==> src/rtl/nitta_i2c_pkg.sv <==
// Shared definitions for the NITTA <-> I2C word/chunk converters.
// Both the serializer and the future assembler size their counters from these helpers.
package nitta_i2c_pkg;

   typedef enum logic {
      ORDER_LSB_FIRST = 1'b0,
      ORDER_MSB_FIRST = 1'b1
   } byte_order_e;

   function automatic int chunk_count(input int data_width, input int chunk_width);
      return data_width / chunk_width;
   endfunction

   // Width able to hold the value N itself, not just N-1.
   function automatic int cnt_width(input int data_width, input int chunk_width);
      return $clog2(chunk_count(data_width, chunk_width) + 1);
   endfunction

endpackage

==> src/rtl/nitta_word_fifo.sv <==
// Small circular FIFO holding NITTA words together with their chunk counts.
module nitta_word_fifo #(
   parameter int WIDTH = 35,
   parameter int DEPTH = 2
) (
   input  logic             clk,
   input  logic             rst,
   input  logic             push,
   input  logic             pop,
   input  logic [WIDTH-1:0] wr_data,
   output logic [WIDTH-1:0] rd_data,
   output logic             full,
   output logic             empty
);

   localparam int ADDR_W = (DEPTH > 1) ? $clog2(DEPTH) : 1;
   localparam int FILL_W = $clog2(DEPTH + 1);

   logic [WIDTH-1:0]  mem [DEPTH];
   logic [ADDR_W-1:0] wr_ptr;
   logic [ADDR_W-1:0] rd_ptr;
   logic [FILL_W-1:0] fill;
   logic              do_push;
   logic              do_pop;

   function automatic logic [ADDR_W-1:0] bump(input logic [ADDR_W-1:0] ptr);
      return (ptr == ADDR_W'(DEPTH - 1)) ? '0 : ptr + 1'b1;
   endfunction

   assign do_push = push && !full;
   assign do_pop  = pop && !empty;
   assign full    = (fill == FILL_W'(DEPTH));
   assign empty   = (fill == '0);
   assign rd_data = mem[rd_ptr];

   always_ff @(posedge clk or negedge rst) begin
      if (!rst) begin
         wr_ptr <= '0;
         rd_ptr <= '0;
         fill   <= '0;
      end else begin
         if (do_push) wr_ptr <= bump(wr_ptr);
         if (do_pop)  rd_ptr <= bump(rd_ptr);
         if (do_push && !do_pop)      fill <= fill + 1'b1;
         else if (do_pop && !do_push) fill <= fill - 1'b1;
      end
   end

   // Storage needs no reset: entries are only read once fill says they are valid.
   always_ff @(posedge clk) begin
      if (do_push) mem[wr_ptr] <= wr_data;
   end

endmodule

==> src/rtl/nitta_to_i2c_serializer.sv <==
// Buffers NITTA words and hands them to the I2C byte engine one chunk per
// rising edge of the engine's ready level.
module nitta_to_i2c_serializer
   import nitta_i2c_pkg::*;
#(
   parameter int DATA_WIDTH  = 32,
   parameter int CHUNK_WIDTH = 8,
   parameter int DEPTH       = 2,
   parameter int MSB_FIRST   = 1,
   localparam int N          = chunk_count(DATA_WIDTH, CHUNK_WIDTH),
   localparam int CNT_W      = cnt_width(DATA_WIDTH, CHUNK_WIDTH)
) (
   input  logic                   clk,
   input  logic                   rst,
   input  logic                   in_valid,
   output logic                   in_ready,
   input  logic [DATA_WIDTH-1:0]  in_data,
   input  logic [CNT_W-1:0]       in_chunks,
   output logic [CHUNK_WIDTH-1:0] out_data,
   output logic                   out_valid,
   input  logic                   out_next,
   output logic                   word_done,
   output logic                   busy
);

   localparam int IDX_W = (N > 1) ? $clog2(N) : 1;
   localparam byte_order_e ORDER = (MSB_FIRST != 0) ? ORDER_MSB_FIRST : ORDER_LSB_FIRST;

   logic [CNT_W-1:0]       push_count;
   logic [CNT_W-1:0]       head_count;
   logic [DATA_WIDTH-1:0]  head_data;
   logic [IDX_W-1:0]       idx;
   logic [CHUNK_WIDTH-1:0] chunk;
   logic                   full;
   logic                   empty;
   logic                   push;
   logic                   pop;
   logic                   next_q;
   logic                   next_edge;
   logic                   last_chunk;

   // A count of zero or anything beyond N means "send the whole word".
   assign push_count = (in_chunks == '0 || in_chunks > CNT_W'(N)) ? CNT_W'(N) : in_chunks;

   assign in_ready   = !full;
   assign push       = in_valid && !full;
   assign out_valid  = !empty;
   assign busy       = !empty;
   assign next_edge  = out_next && !next_q;
   assign last_chunk = (CNT_W'(idx) == head_count - CNT_W'(1));
   assign pop        = next_edge && out_valid && last_chunk;
   assign word_done  = pop;

   nitta_word_fifo #(
      .WIDTH(DATA_WIDTH + CNT_W),
      .DEPTH(DEPTH)
   ) u_fifo (
      .clk    (clk),
      .rst    (rst),
      .push   (push),
      .pop    (pop),
      .wr_data({push_count, in_data}),
      .rd_data({head_count, head_data}),
      .full   (full),
      .empty  (empty)
   );

   // next_q resets high so a ready level held across reset release is not an edge.
   always_ff @(posedge clk or negedge rst) begin
      if (!rst) begin
         next_q <= 1'b1;
         idx    <= '0;
      end else begin
         next_q <= out_next;
         if (next_edge && out_valid) idx <= last_chunk ? '0 : idx + 1'b1;
      end
   end

   if (ORDER == ORDER_MSB_FIRST) begin : g_msb_first
      assign chunk = head_data[DATA_WIDTH-1-int'(idx)*CHUNK_WIDTH -: CHUNK_WIDTH];
   end else begin : g_lsb_first
      assign chunk = head_data[int'(idx)*CHUNK_WIDTH +: CHUNK_WIDTH];
   end

   assign out_data = empty ? '0 : chunk;

endmodule

==> config.mk <==
export PLATFORM = ihp-sg13g2
export DESIGN_NAME = nitta_to_i2c_serializer
export DESIGN_NICKNAME = d
export VERILOG_FILES = /design/src/rtl/nitta_i2c_pkg.sv /design/src/rtl/nitta_word_fifo.sv /design/src/rtl/nitta_to_i2c_serializer.sv
export SDC_FILE = /design/constraint.sdc
export NUM_CORES = 1
export LEC_CHECK = 0
export BUFFER_PORTS_ARGS = -buffer_cell sg13g2_buf_2
export CORE_UTILIZATION = 45
export DETAILED_ROUTE_END_ITERATION = 6
export PLACE_DENSITY = 0.66
export SLEW_MARGIN = 10
export SYNTH_ARGS = -nofsm -noshare
export SYNTH_HDL_FRONTEND = slang
export SYNTH_SLANG_ARGS = --single-unit
==> constraint.sdc <==
create_clock -name clk -period 1.2 [get_ports clk]
set_input_delay 0.18 -clock clk [delete_from_list [all_inputs] [get_ports clk]]
set_output_delay 0.18 -clock clk [all_outputs]
set_load 0.02 [all_outputs]
==> results of run 1 <==
where the power goes:
group	internal, W	total (W)	switching (W)
Clock	0.00101	0.00167	0.000663
Sequential	0.00351	0.00354	0.0000274
Combinational	0.000682	0.000999	0.000317
cell usage after synthesis (2+ instances only):
cell / n
a21oi_1: 11
buf_1: 3
nand3_1: 4
nand2b_1: 2
mux4_1: 16
xor2_1: 3
buf_4: 3
buf_8: 4
or3_1: 2
o21ai_1: 8
mux2_1: 67
buf_16: 2
nand2_1: 24
and2_1: 3
dfrbpq_1: 77
nor2_1: 8
xnor2_1: 4
buf_2: 3
inv_1: 4
registers in the layout, summed over array words and instances, names as in the netlist:
| register | count |
|---|---|
| u_fifo.fill | 2 |
| u_fifo.mem | 70 |
| next_q | 1 |
| u_fifo.rd_ptr | 1 |
| idx | 2 |
| u_fifo.wr_ptr | 1 |
worst register-to-register path, stage by stage, from the launching register on:
cell      delay, ps
dfrbpq_2        210
mux2_1          190
xor2_1          120
mux2_1          160
and3_2          150
buf_1            90
buf_2            90
xnor2_1          90
layout make-up:
cell class | count | area [um^2]
clock buffer | 17 | 392
fill | 716 | 5780
multi-input combinational | 159 | 2580
tie | 70 | 508
sequential | 77 | 3780
inverter | 4 | 21.8
timing repair buffer | 87 | 1050
clock inverter | 3 | 16.3
what timing repair did:
item | CTS | global route
endpoints found under the hold margin | 1 | 0
setup endpoints to repair | 9 | 17
hold buffers | 1 | 0
gates resized for setup | 25 | 13
setup buffers | 4 | 5
pin swaps | 6 | 3
logic make-up after synthesis:
| logic type | after synthesis | share of synthesized area (%) |
|---|---|---|
| mux | 83 | 27.7 |
| flops | 77 | 57.2 |
| simple gates | 50 | 6.35 |
| compound gates | 19 | 2.61 |
| buf+inv | 19 | 4.54 |
| xor+xnor | 7 | 1.54 |
| other cells | 1 | 0.110 |
path summary, 6_finish.rpt:
check / from / end / slack (ps) / depth (start not counted)
setup / recovery: u_fifo.rd_ptr$_DFFE_PN0P_ / word_done / -230 / 5
hold / removal: in_data[1] / u_fifo.mem[0][1]$_DFFE_PP_ / 40 / 2
setup reg to reg: u_fifo.rd_ptr$_DFFE_PN0P_ / u_fifo.fill[0]$_DFFE_PN0P_ / -30 / 7
hold reg to reg: u_fifo.mem[1][34]$_DFFE_PP_ / u_fifo.mem[1][34]$_DFFE_PP_ / 310 / 2
max in group asynchronous: rst / idx[0]$_DFFE_PN0P_ / 1080 / 1
min in group asynchronous: rst / u_fifo.rd_ptr$_DFFE_PN0P_ / 100 / 1
metal layers:
| metal | vias up | global-route usage (%) |
|---|---|---|
| Metal5 | - | 0 |
| Metal4 | 0 | 0 |
| Metal3 | 20 | 10.3 |
| Metal2 | 953 | 16.3 |
| Metal1 | 1246 | - |
through the flow:
step,setup slack (ps),utilization (%),total power [W]
after CTS,-206,58.2,0.00623
after global routing,-260,59.1,0.00640
final,-229,59.1,0.00621
after global placement,80.3,53.6,0.00438
after floorplan,139,-,0.00423
after detailed placement,67.0,53.6,0.00439
==> out/metrics.yaml, run 1 <==
run_status:
  outcome: "complete, but fails checks"
  violations: "fanout limit, setup timing"
routing:
  wirelength_mm: 11.0
  top_layer: "Metal4"
  routed_via_density: 5.32
  drt_iter0_drc: 88
  vias: 2219
  wl_metal3_mm: 4.73
  drc: 0
  wl_metal4_um: 98
  routedWlPerCell_um: 26.3
  first_pass_iters: 4
  ant_nets: 0
  metal2Wirelength_mm: 6.16
clock_tree:
  cts.sinks: 77
  htree_levels: 4
  ctsRootBufferMaster: "buf_4"
  clk_pin_slew_ps: 30
  cts_made_buffers: 17
  clk-insertion-delay-late_ps: 330
  tritoncts: "built"
  clockBufferDepth: 2
place:
  io_buffers: 50
  place_congestion: 0.476
  hpwl_mm: 8.43
  place_inst: 388
  placed_cell_area_mm2: 0.00756
yosys:
  synth.distinct_cells: 27
  avgSynthCellArea_um2: 25.8
  ys_ff_latch: 77
  yosys.area.top_type: "dfrbpq_1"
  syn_inst: 256
  yosys_warnings: 1
  ys.flop_type: "dfrbpq_1"
  synthTopCellsByArea: "dfrbpq_1 57%, mux2_1 18%, mux4_1 9.2%"
  yosysTopAreaCellShare_pct: 57.2
  seq_area_frac_synth_pct: 57.2
  syn_area_mm2: 0.00660
finish:
  area_growth_pct: 26.4
  final_common_cell: "dfrbpq_1"
  final_area_mm2: 0.00834
  diodes: 0
  finalNonFillerCells: 417
  nets: 455
  drive_gt1_share_pct: 25.4
  layout_common_cells: "75 x dfrbpq_1, 70 x tiehi, 67 x mux2_1"
global_routing:
  grt_max_degree: 17
  grt_first_pass_wirelength_mm: 17.1
  grt_usage_pct: 6.50
  grt_pass1_vias: 2529
  antenna_found_initial: 0
  grt_overflow_total: 0
setup_path:
  critPathMaxStageDelay_ps: 210
  critical_path.endpoint_type: "primary output"
  arrival_ps: 1250
  crit_required_ps: 1020
  worst-path-buf-inv: 1
  path_delay_family: "multiplexers"
  crit_fanout: 4
  timing.critical_path.from_type: "register"
  slowest_stage: "dfrbpq_2"
  critPathMostFrequentCell: "mux2_1"
  path_class: "register to primary output"
  crit_path_cell_trace: "mux2_1, xor2_1, mux2_1, and3_2, buf_8"
floorplanning:
  start_util_pct: 46.7
  rows: 31
  core-area_mm2: 0.0141
  io_pins: 51
  die_area_mm2: 0.0244
  die_h_um: 156
  chipWidth_um: 156
  taps: 0
sta:
  finalClockSkew_ps: 5.45
  slew_headroom_pct: 92.4
  holdWs_ps: 39.4
  layout_min_cycle_time_ps: 1430
  finalHoldViolations: 0
  fin_crit_sh_pct: 119
  max_freq_mhz: 700
  worst_slack_ps: -229
  rsz0062_at_grt: "true"
  setup_viol: 12
  drv_fanout: 1
  worst_pin_slew_ps: 192
  tns_ps: -1440
  drv_slew: 0
worst_hold_path:
  min_path_type: "input port to register"
power:
  p_leak_nw: 416
  vdd_drop_max_mv: 7.97
  p_per_area_mw_per_mm2: 745
run:
  cap_viol_max_count: 0
Power figures use the tool's default switching activity.
==> run 2: changes to the inputs <==
- CORE_MARGIN: not set -> 20
==> run 2 against run 1 <==
  * The run still ends with fanout limit, setup timing unresolved
  * Routed wire length is 0.67% higher
  * Combinational power is 4.0% lower
  * Clock-buffer cell count stayed put
  * First-iteration DRC count is 14% higher
  * Critical path depth stayed put
  * Critical endpoint unchanged
  * Largest power group unchanged
==> out/metrics.yaml, run 2 (synthesis gave the netlist of run 1 again) <==
clock_tree:
  clockBufferDepth: 2  # unchanged
  clk_pin_slew_ps: 30  # about the same
  tritoncts: "built"
  cts.sinks: 77  # unchanged
  clk-insertion-delay-late_ps: 340  # about the same
  cts_made_buffers: 17  # unchanged
  htree_levels: 4  # unchanged
  ctsRootBufferMaster: "buf_4"
sta:
  fin_crit_sh_pct: 116  # -3.1 points
  layout_min_cycle_time_ps: 1390  # -36.8 ps
  rsz0062_at_grt: "true"
  finalHoldViolations: 0  # unchanged
  holdWs_ps: 41.8  # +2.39 ps
  slew_headroom_pct: 92.0  # -0.31 points
  setup_viol: 9  # -3
  worst_pin_slew_ps: 200  # +7.79 ps
  max_freq_mhz: 718  # +2.6%
  drv_fanout: 1  # unchanged
  worst_slack_ps: -193  # +36.8 ps
  drv_slew: 0  # unchanged
  finalClockSkew_ps: 3.99  # -1.46 ps
setup_path:
  arrival_ps: 1210  # -40 ps
  r2r-start: "u_fifo.rd_ptr$_DFFE_PN0P_"
  critical_path.endpoint_type: "primary output"
  crit_fanout: 5  # +1
  path_class: "register to primary output"
  reg2reg_setup_slack_ps: 10  # +40 ps
  timing.critical_path.from_type: "register"
  crit_required_ps: 1020  # about the same
  rr_endpoint: "u_fifo.rd_ptr$_DFFE_PN0P_"
  reg2reg_depth: 7  # unchanged
floorplanning:
  io_pins: 51  # unchanged
  die_area_mm2: 0.0259  # +6.5%
  taps: 0  # unchanged
  core-area_mm2: 0.0141  # unchanged
  start_util_pct: 46.7  # unchanged
  die_h_um: 161  # +3.2%
  chipWidth_um: 161  # +3.2%
  rows: 31  # unchanged
place:
  pre_cts_ws_ps: 35.6  # -31.4 ps
  place_congestion: 0.505  # +6.2%
  io_buffers: 50  # unchanged
  hpwl_mm: 8.54  # +1.3%
global_routing:
  grt_pass1_vias: 2484  # -1.8%
  grt.metal2_usage_pct: 15.6  # -0.70 points
  grt_use_metal3_pct: 9.34  # -0.98 points
  grt_first_pass_wirelength_mm: 17.2  # +0.30%
  busiest_layer: "Metal2"
  grt_usage_pct: 6.06  # -0.44 points
  antenna_found_initial: 0  # unchanged
  metal4_usage_pct: 0  # unchanged
  grt_overflow_total: 0  # unchanged
  grt_max_degree: 17  # unchanged
finish:
  layout_common_cells: "74 x dfrbpq_1, 70 x tiehi, 67 x mux2_1"
  top_register: "u_fifo.mem"
  diodes: 0  # unchanged
  reg_top3: "u_fifo.mem (70), idx (2), u_fifo.fill (2)"
  fillCellCount: 732  # +2.2%
  nets: 455  # unchanged
  drive_gt1_share_pct: 26.1  # +0.72 points
  final_common_cell: "dfrbpq_1"
  area_growth_pct: 25.8
  largest_register_ffs: 70  # unchanged
routing:
  wirelength_mm: 11.1  # +0.67%
  ant_nets: 0  # unchanged
  routed_via_density: 5.37  # +0.90%
  routedWlPerCell_um: 26.5  # +0.67%
  drc: 0  # unchanged
  vias: 2239  # +0.90%
  drt_iter0_drc: 100  # +14%
  first_pass_iters: 4  # unchanged
power:
  p_seq_share_pct: 57.1  # about the same
  p_int_w: 0.00518  # -0.55%
  p_sw_w: 0.00100  # -0.27%
  p_clk_share_pct: 27.4  # +0.4 points
  power_w: 0.00618  # -0.51%
  p_sw_share_pct: 16.3  # +0.038 points
  p_per_area_mw_per_mm2: 745  # about the same
  vdd_drop_max_mv: 9.77  # +23%
  comb_power_share_pct: 15.5  # -0.6 points
  p_leak_nw: 415  # -0.13%
worst_hold_path:
  min_path_type: "input port to register"
  whs_endpoint: "u_fifo.mem[0][21]$_DFFE_PP_"
  min_path_cells: 2  # unchanged
  min-delay-start: "in_data[21]"
run:
  cap_viol_max_count: 0  # unchanged
run_status:
  violations: "fanout limit, setup timing"
  outcome: "complete, but fails checks"
## run 2: how the worst max path moves through the flow
stage                          startpoint                          to  slack [ps]
3_3_place_gp   u_fifo.fill[1]$_DFFE_PN0P_  u_fifo.mem[0][0]$_DFFE_PP_          40
4_1_cts         u_fifo.rd_ptr$_DFFE_PN0P_                   word_done        -190
3_5_place_dp    u_fifo.rd_ptr$_DFFE_PN0P_  u_fifo.fill[0]$_DFFE_PN0P_          40
6_report        u_fifo.rd_ptr$_DFFE_PN0P_                   word_done        -190
5_1_grt         u_fifo.rd_ptr$_DFFE_PN0P_                   word_done        -250
2_1_floorplan   u_fifo.rd_ptr$_DFFE_PN0P_  u_fifo.fill[0]$_DFFE_PN0P_         140
## run 2: power by group through the flow
| stage | sequential, W | clock, W | combinational [W] |
|---|---|---|---|
| floorplan | 0.00356 | 0 | 0.000671 |
| global placement | 0.00356 | 0 | 0.000788 |
| detailed placement | 0.00356 | 0 | 0.000792 |
| CTS | 0.00353 | 0.00172 | 0.000948 |
| global route | 0.00353 | 0.00183 | 0.00100 |
| finish | 0.00353 | 0.00169 | 0.000959 |
## run 2: area by class of cell
type	count	area, um^2	share of cell area, %
Sequential cell	77	3780	45.5
Multi-Input combinational cell	159	2570	31.0
Clock buffer	17	392	4.72
Inverter	4	23.6	0.284
Tie cell	70	508	6.12
Clock inverter	3	16.3	0.197
Timing Repair Buffer	87	1010	12.2
## run 2: what timing repair did
item / in CTS / in global routing
hold endpoints to repair: 1 / 0
pin swaps: 2 / 2
endpoints found under the setup margin: 9 / 39
hold buffers: 1 / 0
gates resized for setup: 25 / 14
setup buffers: 4 / 3
## run 2: stage by stage
stage / util (%) / cells / TNS, ps / instance area, um^2
after floorplan: - / 325 / 0 / 7100
after global placement: 53.6 / 389 / 0 / 7570
after detailed placement: 53.6 / 389 / 0 / 7570
after CTS: 58.1 / 414 / -1580 / 8200
after global routing: 58.8 / 417 / -2220 / 8300
final: 58.8 / 417 / -1460 / 8300
## run 2: routing by layer
| metal | part of all wire, % | wire [um] |
|---|---|---|
| Metal2 | 56 | 6210 |
| Metal3 | 43 | 4730 |
| Metal4 | 1.1 | 118 |
| Metal5 | 0 | 0 |
## run 2: critical path: stages, from the launching register on
cell      delay (ps)
dfrbpq_2         210
mux2_1           170
xor2_1           100
mux2_1           150
and3_2           150
buf_8             80
